<file path="src/rtl/alu_pkg.sv">
// Shared definitions for the ALU issue controller: opcode constants,
// FSM state encoding and the opcode-to-wait-class helpers.
package alu_pkg;

   localparam logic [3:0] OP_ADD  = 4'd0;
   localparam logic [3:0] OP_SUB  = 4'd1;
   localparam logic [3:0] OP_AND  = 4'd2;
   localparam logic [3:0] OP_OR   = 4'd3;
   localparam logic [3:0] OP_NEG  = 4'd4;
   localparam logic [3:0] OP_NOT  = 4'd5;
   localparam logic [3:0] OP_SHR  = 4'd6;
   localparam logic [3:0] OP_SHRA = 4'd7;
   localparam logic [3:0] OP_SHL  = 4'd8;
   localparam logic [3:0] OP_ROR  = 4'd9;
   localparam logic [3:0] OP_ROL  = 4'd10;
   localparam logic [3:0] OP_MUL  = 4'd11;
   localparam logic [3:0] OP_DIV  = 4'd12;
   localparam logic [3:0] OP_LAST = OP_DIV;

   typedef enum logic [1:0] {
      ST_IDLE = 2'd0,
      ST_EXEC = 2'd1,
      ST_RESP = 2'd2
   } state_e;

   // MUL and DIV need the long settle window; everything else is single-word.
   function automatic logic wait_is_long(input logic [3:0] op);
      return (op == OP_MUL) || (op == OP_DIV);
   endfunction

   function automatic logic op_illegal(input logic [3:0] op);
      return op > OP_LAST;
   endfunction

endpackage

</file>
<file path="src/rtl/alu_issue_ctrl_if.sv">
// Request/response handshake bundle between the control path (master)
// and the ALU issue controller (slave).
interface alu_issue_ctrl_if;
   logic        req_valid;
   logic        req_ready;
   logic [3:0]  req_op;
   logic [31:0] req_a;
   logic [31:0] req_b;
   logic        rsp_valid;
   logic        rsp_ready;
   logic [31:0] z_hi;
   logic [31:0] z_lo;
   logic        rsp_err;

   modport master (
      output req_valid, req_op, req_a, req_b, rsp_ready,
      input  req_ready, rsp_valid, z_hi, z_lo, rsp_err
   );

   modport slave (
      input  req_valid, req_op, req_a, req_b, rsp_ready,
      output req_ready, rsp_valid, z_hi, z_lo, rsp_err
   );
endinterface

</file>
<file path="src/rtl/alu_issue_timer.sv">
// Loadable down-counter timing the ALU settle window; done while at zero.
module alu_issue_timer #(
   parameter int CW = 2
) (
   input  logic          clock,
   input  logic          clear,
   input  logic          load,
   input  logic [CW-1:0] load_val,
   input  logic          dec,
   output logic          done
);
   logic [CW-1:0] cnt;

   // load wins over decrement; counter saturates at zero
   always_ff @(posedge clock) begin
      if (clear)                 cnt <= '0;
      else if (load)             cnt <= load_val;
      else if (dec && cnt != '0) cnt <= cnt - CW'(1);
   end

   assign done = (cnt == '0);
endmodule

</file>
<file path="src/rtl/alu_issue_ctrl.sv">
// ALU issue controller: accepts one op, holds ALU inputs with exec high for
// the settle window, captures the 64-bit result into z_hi/z_lo and presents
// it on the response port.
// Optional feature macro: ALU_ISSUE_OPCHECK_EN (opcodes 13-15 skip EXEC and
// respond with rsp_err=1, z=0).
module alu_issue_ctrl
   import alu_pkg::*;
#(
   parameter int BASE_WAIT = 1,
   parameter int MUL_WAIT  = 4
) (
   input  logic                clock,
   input  logic                clear,
   alu_issue_ctrl_if.slave     bus,
   output logic [3:0]          alu_opcode,
   output logic                alu_exec,
   output logic [31:0]         alu_operand_A,
   output logic [31:0]         alu_operand_B,
   input  logic [63:0]         alu_result,
   output logic                busy
);
   // zero-length windows are promoted to one cycle
   localparam int BW   = (BASE_WAIT < 1) ? 1 : BASE_WAIT;
   localparam int MW   = (MUL_WAIT  < 1) ? 1 : MUL_WAIT;
   localparam int MAXW = (BW > MW) ? BW : MW;
   localparam int CW   = (MAXW > 1) ? $clog2(MAXW) : 1;
   localparam logic [CW-1:0] BASE_LD = CW'(BW - 1);
   localparam logic [CW-1:0] MUL_LD  = CW'(MW - 1);

   state_e      state;
   logic [3:0]  op_q;
   logic [31:0] a_q, b_q;
   logic [63:0] z_q;
   logic        err_q, ready_q, exec_q, rsp_q, busy_q;
   logic        accept, t_done;
   logic [CW-1:0] ld_val;

   assign accept = ready_q && bus.req_valid;
   assign ld_val = wait_is_long(bus.req_op) ? MUL_LD : BASE_LD;

   alu_issue_timer #(.CW(CW)) u_timer (
      .clock    (clock),
      .clear    (clear),
      .load     (accept),
      .load_val (ld_val),
      .dec      (exec_q),
      .done     (t_done)
   );

   // issue FSM with all handshake/ALU controls registered alongside the state
   always_ff @(posedge clock) begin
      if (clear) begin
         state   <= ST_IDLE;
         op_q    <= '0;
         a_q     <= '0;
         b_q     <= '0;
         z_q     <= '0;
         err_q   <= 1'b0;
         ready_q <= 1'b1;
         exec_q  <= 1'b0;
         rsp_q   <= 1'b0;
         busy_q  <= 1'b0;
      end else begin
         case (state)
            ST_IDLE: if (accept) begin
               op_q    <= bus.req_op;
               a_q     <= bus.req_a;
               b_q     <= bus.req_b;
               ready_q <= 1'b0;
               busy_q  <= 1'b1;
`ifdef ALU_ISSUE_OPCHECK_EN
               if (op_illegal(bus.req_op)) begin
                  z_q   <= '0;
                  err_q <= 1'b1;
                  rsp_q <= 1'b1;
                  state <= ST_RESP;
               end else begin
                  exec_q <= 1'b1;
                  state  <= ST_EXEC;
               end
`else
               exec_q <= 1'b1;
               state  <= ST_EXEC;
`endif
            end
            ST_EXEC: if (t_done) begin
               z_q    <= alu_result;
               err_q  <= 1'b0;
               exec_q <= 1'b0;
               rsp_q  <= 1'b1;
               state  <= ST_RESP;
            end
            ST_RESP: if (bus.rsp_ready) begin
               rsp_q   <= 1'b0;
               ready_q <= 1'b1;
               busy_q  <= 1'b0;
               state   <= ST_IDLE;
            end
            default: begin
               exec_q  <= 1'b0;
               rsp_q   <= 1'b0;
               ready_q <= 1'b1;
               busy_q  <= 1'b0;
               state   <= ST_IDLE;
            end
         endcase
      end
   end

   assign bus.req_ready  = ready_q;
   assign bus.rsp_valid  = rsp_q;
   assign bus.z_hi       = z_q[63:32];
   assign bus.z_lo       = z_q[31:0];
   assign bus.rsp_err    = err_q;
   assign alu_opcode     = op_q;
   assign alu_operand_A  = a_q;
   assign alu_operand_B  = b_q;
   assign alu_exec       = exec_q;
   assign busy           = busy_q;
endmodule

</file>
<file path="src/flat_wrapper.sv">
// flat-port wrapper written by rule: the top's interface ports become plain ports
module alu_issue_ctrl_flat import alu_pkg::*;
#(
   parameter int BASE_WAIT = 1,
   parameter int MUL_WAIT  = 4
)
  (clock, clear, alu_opcode, alu_exec, alu_operand_A, alu_operand_B, alu_result, busy, bus_req_valid, bus_req_op, bus_req_a, bus_req_b, bus_rsp_ready, bus_req_ready, bus_rsp_valid, bus_z_hi, bus_z_lo, bus_rsp_err);
  alu_issue_ctrl_if bus_i ();
  input  logic clock;
  input  logic clear;
  output logic [3:0] alu_opcode;
  output logic alu_exec;
  output logic [31:0] alu_operand_A;
  output logic [31:0] alu_operand_B;
  input  logic [63:0] alu_result;
  output logic busy;
  input wire logic [$bits(bus_i.req_valid)-1:0] bus_req_valid;
  input wire logic [$bits(bus_i.req_op)-1:0] bus_req_op;
  input wire logic [$bits(bus_i.req_a)-1:0] bus_req_a;
  input wire logic [$bits(bus_i.req_b)-1:0] bus_req_b;
  input wire logic [$bits(bus_i.rsp_ready)-1:0] bus_rsp_ready;
  output wire logic [$bits(bus_i.req_ready)-1:0] bus_req_ready;
  output wire logic [$bits(bus_i.rsp_valid)-1:0] bus_rsp_valid;
  output wire logic [$bits(bus_i.z_hi)-1:0] bus_z_hi;
  output wire logic [$bits(bus_i.z_lo)-1:0] bus_z_lo;
  output wire logic [$bits(bus_i.rsp_err)-1:0] bus_rsp_err;
  assign bus_i.req_valid = bus_req_valid;
  assign bus_i.req_op = bus_req_op;
  assign bus_i.req_a = bus_req_a;
  assign bus_i.req_b = bus_req_b;
  assign bus_i.rsp_ready = bus_rsp_ready;
  assign bus_req_ready = bus_i.req_ready;
  assign bus_rsp_valid = bus_i.rsp_valid;
  assign bus_z_hi = bus_i.z_hi;
  assign bus_z_lo = bus_i.z_lo;
  assign bus_rsp_err = bus_i.rsp_err;
  alu_issue_ctrl #(.BASE_WAIT(BASE_WAIT), .MUL_WAIT(MUL_WAIT)) u_core (.clock(clock), .clear(clear), .bus(bus_i), .alu_opcode(alu_opcode), .alu_exec(alu_exec), .alu_operand_A(alu_operand_A), .alu_operand_B(alu_operand_B), .alu_result(alu_result), .busy(busy));
endmodule
</file>
<file path="config.mk">
export PLATFORM = asap7
export DESIGN_NAME = alu_issue_ctrl_flat
export DESIGN_NICKNAME = d
export VERILOG_FILES = /design/src/rtl/alu_pkg.sv /design/src/rtl/alu_issue_ctrl_if.sv /design/src/rtl/alu_issue_timer.sv /design/src/rtl/alu_issue_ctrl.sv /design/src/flat_wrapper.sv
export SDC_FILE = /design/constraint.sdc
export NUM_CORES = 1
export LEC_CHECK = 0
export BUFFER_PORTS_ARGS = -buffer_cell BUFx4_ASAP7_75t_R
export CAP_MARGIN = 0
export CORE_UTILIZATION = 55
export CORNER = WC
export CTS_CLUSTER_SIZE = 14
export DETAILED_ROUTE_END_ITERATION = 12
export PLACE_DENSITY = 0.88
export SYNTH_ARGS = -nofsm -noshare
export SYNTH_HDL_FRONTEND = slang
export SYNTH_SLANG_ARGS = --single-unit
</file>
<file path="constraint.sdc">
# times in ps, capacitances in fF
create_clock -name clock -period 660 [get_ports clock]
set_clock_uncertainty 15 [all_clocks]
set_input_delay 33 -clock clock [delete_from_list [all_inputs] [get_ports clock]]
set_output_delay 33 -clock clock [all_outputs]
set_load 2 [all_outputs]
</file>
==> metrics, run 1 <==
Distinct cells, synth 22; CTS resizes 0; Seq/Total Area, Yosys 0.4365; fill cell count 594; minimum clock period 496.0 ps; Synth area leaders DFFHQNx1 (44%), OA211x2 (16%), NAND2x1 (13%); Antenna Cells 0; crit-path cells INVx1 -> OR4x1 -> BUFx5 -> NAND2x1 -> OA211x2; Wirelength per Cell 1.929 um; WS Path Type reg2reg; Fmax achieved 2016 MHz; Post-DP HPWL 1378 um; Worst VDD drop 2.163 mV; final hold slack 7.449 ps; Max Slew Vio Count 0; Multi-input gate area 30.27 um^2; CTS tree done; Initial Util 0.5546; IO Port Bufs 271; final wirelength 2442 um; clock buffer depth 2; CP arrival 579 ps; clock root buffer master BUFx4; I/O pins 273; die extent in x 15.04 um; core area 168.7 um^2; # clock sinks 140; Max H-tree Level 4; setup TNS 0 ps; most frequent cells in the layout BUFx2 (279), BUFx4 (272), INVx1 (142); first-pass GRT wire length 3504 um; delay-heaviest family, CP simple AND/OR/NAND/NOR gates; Synth Cell Area 93.53 um^2; worst path buffer plus inverter count 2; CP max-delay cell OR4x1; post-synth top area share 0.4365; nets 1293; yosys warns 1; via density per instance 6.095; Critical Path Max Stage Delay 124 ps; combinational power share 0.246; drt pass-1 iters 3; Lkg Pwr 1950 nW; Cell Count Post-Placement 959; Reg area 40.82 um^2; vias in the first global route 7331; die height 15.04 um; row cnt 48; CP Launch Type flip-flop; Area growth syn-to-layout 44.97%; routability cong. 0.5584; Mapped Nets 895; status completed; sw frac 0.2533; #FFs+latches synth 140; Internal Power 0.4627 mW; Net Sw Power 0.1576 mW; synthesized area per cell 0.1232 um^2; crit path capture type flip-flop; worst skew pair latency 121 ps; GRT overflow 0; # Post-CTS Setup Buffers 0; Die ar. 226.2 um^2; total number of vias 7716; final setup fails 0; ANT nets after route 0; commonest non-fill, non-tap cell in the layout BUFx2; Synth area leader DFFHQNx1; cts bufs inserted 17; max_slew headroom 0.2904; critical path peak fanout 34; power density over the cells 4589 nW/um^2; Post-Layout Cell Count 1266; max_cap viols 0; Syn Inst Count 759; Slew @ Worst Pin 227.1 ps; Worst Path Required 743 ps; fin crit share 0.7516; largest net degree at the start of global routing 75; Sequential Power Share 0.388; Clock transition at path regs 25 ps; final hold vios 0; layout cell share with drive strength beyond 1 0.6239; All-Layer GR Usage 0.1201; clock share of power 0.366; unrepaired setup endpoints after global routing false; detailed-route DRC error count 0; DRT iter0 DRCs 229; Hold/Removal Path Class in2reg
==> tightest hold or removal path, stage by stage <==
cell	delay, ps
BUFx2	19
BUFx4	30
BUFx2	24
OA211x2	35
==> power by group through the flow <==
stage / registers, mW / logic, mW / clock network [mW]
finish: 0.242 / 0.153 / 0.228
global route: 0.243 / 0.159 / 0.235
CTS: 0.241 / 0.143 / 0.229
detailed placement: 0.247 / 0.127 / 0
global placement: 0.247 / 0.126 / 0
floorplan: 0.245 / 0.102 / 0
==> cells in the mapped netlist, drive strengths merged <==
library cell  number
NOR3               1
OAI21              2
AND3               4
BUF              179
DFFHQN           140
INV              143
NAND2            136
AO22               3
OR3                3
OA21               5
OR4                1
AND2               2
OA211            132
AOI21              3
AO221              1
TIELO              1
NOR2               2
AO32               1
==> repair_timing <==
action                                  4_1_cts  5_1_grt
hold endpoints to repair                    139       40
endpoints found under the setup margin        0        0
hold buffers                                199       76
==> metrics by stage <==
stage / instance area (um^2) / utilization / total power, mW / setup slack (ps)
floorplan: 93.53 / - / 0.3478 / 271.1
global placement: 109.1 / 0.6467 / 0.3729 / 189.0
detailed placement: 109.1 / 0.6467 / 0.3740 / 180.9
CTS: 130.1 / 0.7711 / 0.6134 / 178.1
global route: 135.6 / 0.8039 / 0.6366 / 148.1
finish: 135.6 / 0.8039 / 0.6223 / 164.0
==> sequential cells by signal (all words and copies together) (netlist names), 2 cells and up <==
signal	flops
u_core.alu_operand_A	32
u_core.alu_opcode	4
u_core.u_timer.cnt	2
u_core.alu_operand_B	32
u_core.z_q	64
u_core.state	2
==> routing by layer <==
| metal | wire (um) | track usage | vias to the layer above |
|---|---|---|---|
| M7 | 0 | 0 | - |
| M6 | 0 | 0 | 0 |
| M5 | 193 | 0.07428 | 0 |
| M4 | 220 | 0.04037 | 201 |
| M3 | 1262 | 0.2473 | 539 |
| M2 | 767 | 0.2267 | 3920 |
| M1 | - | - | 3056 |
==> layout make-up <==
class | instances | area share
flip-flops and latches | 140 | 0.3011
tie cells | 1 | 0.0003226
clock inverters | 7 | 0.006559
multi-input cells | 296 | 0.2232
inverters | 143 | 0.04634
well taps | 96 | 0.02065
repair buffers | 558 | 0.3606
clock buffers | 25 | 0.04118
==> worst paths after layout <==
path                                                        start                               endpoint  slack (ps)  cells after the start
worst max-delay path                 u_core.state[1]$_SDFFE_PP0P_   u_core.alu_operand_B[4]$_SDFFE_PP0P_         164                      5
worst min-delay path                                bus_req_b[28]  u_core.alu_operand_B[28]$_SDFFE_PP0P_           7                      4
worst max register to register       u_core.state[1]$_SDFFE_PP0P_   u_core.alu_operand_B[4]$_SDFFE_PP0P_         164                      5
worst min register to register  u_core.bus.req_ready$_SDFFE_PP1P_      u_core.bus.req_ready$_SDFFE_PP1P_         100                      2
==> cell families after synthesis <==
kind of cell	Yosys count	synth area share
simple gates	149	0.1403
compound gates	147	0.1833
flops	140	0.4365
other cells	1	0.0004677
buf+inv	322	0.2394
Note: power is estimated with default switching activity, not from simulation.
==> inputs of run 2 (changes only) <==
Settings changed: CORE_UTILIZATION 55 to 46, PLACE_DENSITY 0.88 to 0.79.
Clock period 660 ps to 435 ps, I/O delays scaled along.
==> metrics, run 2 (synthesis gave the netlist of run 1 again) <==
status completed; crit-path cells NAND2x1 -> OR3x1 -> BUFx6f -> BUFx3 -> NAND2x1 -> OA211x2 -> BUFx2; Max H-tree Level 4; critical path peak fanout 27; Hold/Removal Path Class in2reg; Clock transition at path regs 23 ps; Max Slew Vio Count 0; total number of vias 8339; CP max-delay cell DFFHQNx1; core area 199.4 um^2; Post-Place Cell Area 110.3 um^2; Die ar. 264.4 um^2; detailed-route DRC error count 0; CP arrival 526 ps; cts bufs inserted 17; first-pass GRT wire length 3387 um; Multi-input gate area 30.27 um^2; Antenna Cells 0; fin area 145.5 um^2; ANT nets after route 0; Largest register FFs 64; IO Port Bufs 271; vias in the first global route 7177; fill cell count 770; GRT overflow 0; I/O pins 273; most frequent cells in the layout BUFx2 (416), BUFx4 (272), INVx1 (142); Reg area 40.82 um^2; layout cell share with drive strength beyond 1 0.6644; minimum clock period 426.3 ps; nets 1437; Fmax achieved 2346 MHz; Worst VDD drop 3.346 mV; Lkg Pwr 2169 nW; Post-DP HPWL 1426 um; worst path buffer plus inverter count 3; All-Layer GR Usage 0.09917; routability cong. 0.5437; fin crit share 0.9800; largest reg by FF count u_core.z_q; drt pass-1 iters 2; Critical Path Max Stage Delay 90 ps; # clock sinks 140; CP Launch Type flip-flop; row cnt 52; delay-heaviest family, CP buffers and inverters; Slew @ Worst Pin 175.7 ps; final wirelength 2538 um; most frequent CP cell NAND2x1; die height 16.26 um; final setup fails 0; via density per instance 5.893; commonest non-fill, non-tap cell in the layout BUFx2; Area growth syn-to-layout 55.54%; largest net degree at the start of global routing 46; DRT iter0 DRCs 153; final hold vios 0; worst skew pair latency 122 ps; crit path capture type flip-flop; WS Path Type reg2reg; clock root buffer master BUFx4; clock buffer depth 2; Initial Util 0.4691; power density over the cells 6333 nW/um^2; Wirelength per Cell 1.794 um; CTS tree done; Final Core Density 0.7296; die extent in x 16.26 um; max_cap viols 0; Worst Path Required 534 ps; max_slew headroom 0.4509
==> run 2: cell count changes in the layout (fill, tap and decap cells not counted), sizes merged <==
cell / before / now
BUF: 583 / 723
CKINVDC: 1 / 0
INV: 149 / 151
==> run 2: path summary, 6_finish.rpt <==
check                                                   startpoint                                end  slack, ps  cells after the start
worst min register to register        u_core.state[0]$_SDFFE_PP0P_  u_core.bus.req_ready$_SDFFE_PP1P_        100                      2
worst min-delay path                                 bus_rsp_ready       u_core.state[1]$_SDFFE_PP0P_         13                      6
worst max-delay path            u_core.u_timer.cnt[0]$_SDFFE_PP0P_        u_core.z_q[33]$_SDFFE_PP0P_          9                      7
worst max register to register  u_core.u_timer.cnt[0]$_SDFFE_PP0P_        u_core.z_q[33]$_SDFFE_PP0P_          9                      7
==> run 2: layer usage <==
metal / part of all wire / up-vias / GRT usage / routed length, um
M1: - / 3341 / - / -
M2: 0.32 / 4240 / 0.1936 / 811
M3: 0.52 / 555 / 0.1969 / 1312
M4: 0.090 / 203 / 0.04375 / 228
M5: 0.073 / 0 / 0.05299 / 185
M6: 0 / 0 / 0 / 0
M7: 0 / - / 0 / 0
==> run 2: report_power, final <==
group          switching, mW  internal (mW)  leakage, nW
registers             0.0209          0.345          381
clock network          0.120          0.174          103
logic                 0.0997          0.160         1690
==> run 2: layout make-up <==
| type | count | area share |
|---|---|---|
| clock inverters | 8 | 0.004610 |
| clock buffers | 21 | 0.03037 |
| inverters | 143 | 0.04320 |
| flip-flops and latches | 140 | 0.2806 |
| tie cells | 1 | 0.0003007 |
| repair buffers | 702 | 0.4120 |
| multi-input cells | 296 | 0.2081 |
| well taps | 104 | 0.02085 |
==> run 2: what timing repair did <==
item / 4_1_cts / 5_1_grt
setup endpoints to repair: 0 / 5
hold buffers: 203 / 207
gates resized for setup: 0 / 3
setup buffers: 0 / 0
endpoints found under the hold margin: 140 / 73
==> run 2: worst min-delay path: stages <==
cell     delay, ps
BUFx2           19
BUFx4           31
BUFx2           30
OR3x1           28
AOI21x1         13
BUFx2           28
==> run 2: per-stage QoR <==
step	hold slack, ps	instances	worst slack [ps]	total power [mW]	TNS [ps]
after global placement	43.44	976	52.47	0.5677	0
after CTS	-58.02	1208	14.86	0.8870	0
after floorplan	24.43	759	46.10	0.5270	0
final	13.02	1415	8.681	0.9213	0
after detailed placement	44.34	976	46.54	0.5693	0
after global routing	6.350	1415	-1.821	0.9472	-3.593
==> inputs of run 3 (changes only) <==
Settings changed: BUFFER_PORTS_ARGS -buffer_cell BUFx4_ASAP7_75t_R to -buffer_cell BUFx2_ASAP7_75t_R.
==> metrics, run 3 (synthesis gave the netlist of run 1 again) <==
Initial Util 0.4691; # Post-CTS Setup Buffers 0; core area 199.4 um^2; status completed; IO Port Bufs 271; clock buffer depth 2; Slew @ Worst Pin 180.0 ps; max_cap viols 0; via density per instance 5.855; Largest register FFs 64; drt pass-1 iters 4; max_slew headroom 0.4374; Antenna Cells 0; total number of vias 8320; final hold slack 9.849 ps; Net Sw Power 0.2546 mW; Final Core Density 0.7017; delay-heaviest family, CP buffers and inverters; Worst Path Required 521 ps; layout cell share with drive strength beyond 1 0.6667; routability cong. 0.5589; pre-CTS WS 42.46 ps; WL M2 781 um; final wirelength 2540 um; largest net degree at the start of global routing 44; first-pass GRT wire length 3251 um; Cell Count Post-Placement 978; most frequent cells in the layout BUFx2 (690), INVx1 (142), DFFHQNx1 (140); worst skew pair latency 122 ps; I/O pins 273; die height 16.26 um; combinational power share 0.242; nets 1440; sw frac 0.2622; row cnt 52; final setup fails 0; cts bufs inserted 17; critical path peak fanout 36; power density over the cells 6939 nW/um^2; All-Layer GR Usage 0.09444; most frequent CP cell BUFx6f; CTS tree done; Lkg Pwr 1919 nW; Wirelength per Cell 1.787 um; final hold vios 0; commonest non-fill, non-tap cell in the layout BUFx2; CP arrival 515 ps; die extent in x 16.26 um; Area growth syn-to-layout 49.60%; final worst slack 5.812 ps; fin crit share 0.9866; DRT iter0 DRCs 257; detailed-route DRC error count 0; Max Slew Vio Count 0; Hold/Removal Path Class in2reg; GRT overflow 0; Post-DP HPWL 1390 um; clock share of power 0.382; crit-path cells INVx1 -> OR4x1 -> BUFx6f -> BUFx6f -> NAND2x1 -> OA211x2 -> BUFx2; Max H-tree Level 4; minimum clock period 429.2 ps; # clock sinks 140; CP max-delay cell DFFHQNx1; M3 WL 1368 um; ANT nets after route 0; Post-Layout Cell Count 1421; crit path capture type flip-flop; Worst VDD drop 4.074 mV; DR WL M4 218 um; CP Launch Type flip-flop; vias in the first global route 7108; clock root buffer master BUFx4; Internal Power 0.7144 mW; Sequential Power Share 0.377; worst path buffer plus inverter count 4; Die ar. 264.4 um^2; WS Path Type reg2reg; Fmax achieved 2330 MHz; Clock transition at path regs 24 ps; largest reg by FF count u_core.z_q; Critical Path Max Stage Delay 90 ps
run 3: worst reg2reg max path, stage delays in order, from the launching register on:
cell and delay (ps):
DFFHQNx1 90, INVx1 27, OR4x1 64, BUFx6f 40
BUFx6f 55, NAND2x1 43, OA211x2 45, BUFx2 28
run 3: repair_timing:
| action | in CTS | in global routing |
|---|---|---|
| gates resized for setup | 0 | 1 |
| setup endpoints to repair | 0 | 30 |
| hold buffers | 203 | 208 |
| endpoints found under the hold margin | 140 | 75 |
run 3: final timing paths:
kind | depth (start not counted) | from | to | slack [ps]
hold reg to reg | 2 | u_core.bus.req_ready$_SDFFE_PP1P_ | u_core.bus.req_ready$_SDFFE_PP1P_ | 99
setup reg to reg | 7 | u_core.state[0]$_SDFFE_PP0P_ | u_core.alu_operand_B[10]$_SDFFE_PP0P_ | 6
setup / recovery | 7 | u_core.state[0]$_SDFFE_PP0P_ | u_core.alu_operand_B[10]$_SDFFE_PP0P_ | 6
hold / removal | 5 | bus_req_b[27] | u_core.alu_operand_B[27]$_SDFFE_PP0P_ | 10
run 3: final cells by class:
| class | instances | area, um^2 |
|---|---|---|
| Clock inverter | 8 | 1.473 |
| Inverter | 143 | 6.284 |
| Fill cell | 789 | 59.47 |
| Tie cell | 1 | 0.04374 |
| Sequential cell | 140 | 40.82 |
| Clock buffer | 24 | 5.876 |
| Timing Repair Buffer | 705 | 52.11 |
| Tap cell | 104 | 3.033 |
| Multi-Input combinational cell | 296 | 30.28 |
run 3: routing by layer:
layer	GRT usage	part of all wire	vias up
M5	0.05330	0.068	0
M2	0.1801	0.31	4242
M4	0.03795	0.086	195
M6	0	0	0
M3	0.1914	0.54	533
M7	0	0	-
M1	-	-	3350
run 3: metrics by stage:
stage / instance area (um^2) / total power, mW / setup TNS [ps]
2_1_floorplan: 93.53 / 0.5270 / 0
3_3_place_gp: 102.6 / 0.5414 / 0
3_5_place_dp: 102.6 / 0.5430 / 0
4_1_cts: 124.7 / 0.9350 / 0
5_1_grt: 139.9 / 0.9952 / -0.2425
6_report: 139.9 / 0.9709 / 0
run 3: power by group through the flow:
stage	Combinational, mW	Sequential [mW]	Clock, mW
after floorplan	0.155	0.372	0
after global placement	0.167	0.374	0
after detailed placement	0.169	0.374	0
after CTS	0.198	0.365	0.372
after global routing	0.245	0.367	0.383
final	0.235	0.366	0.371
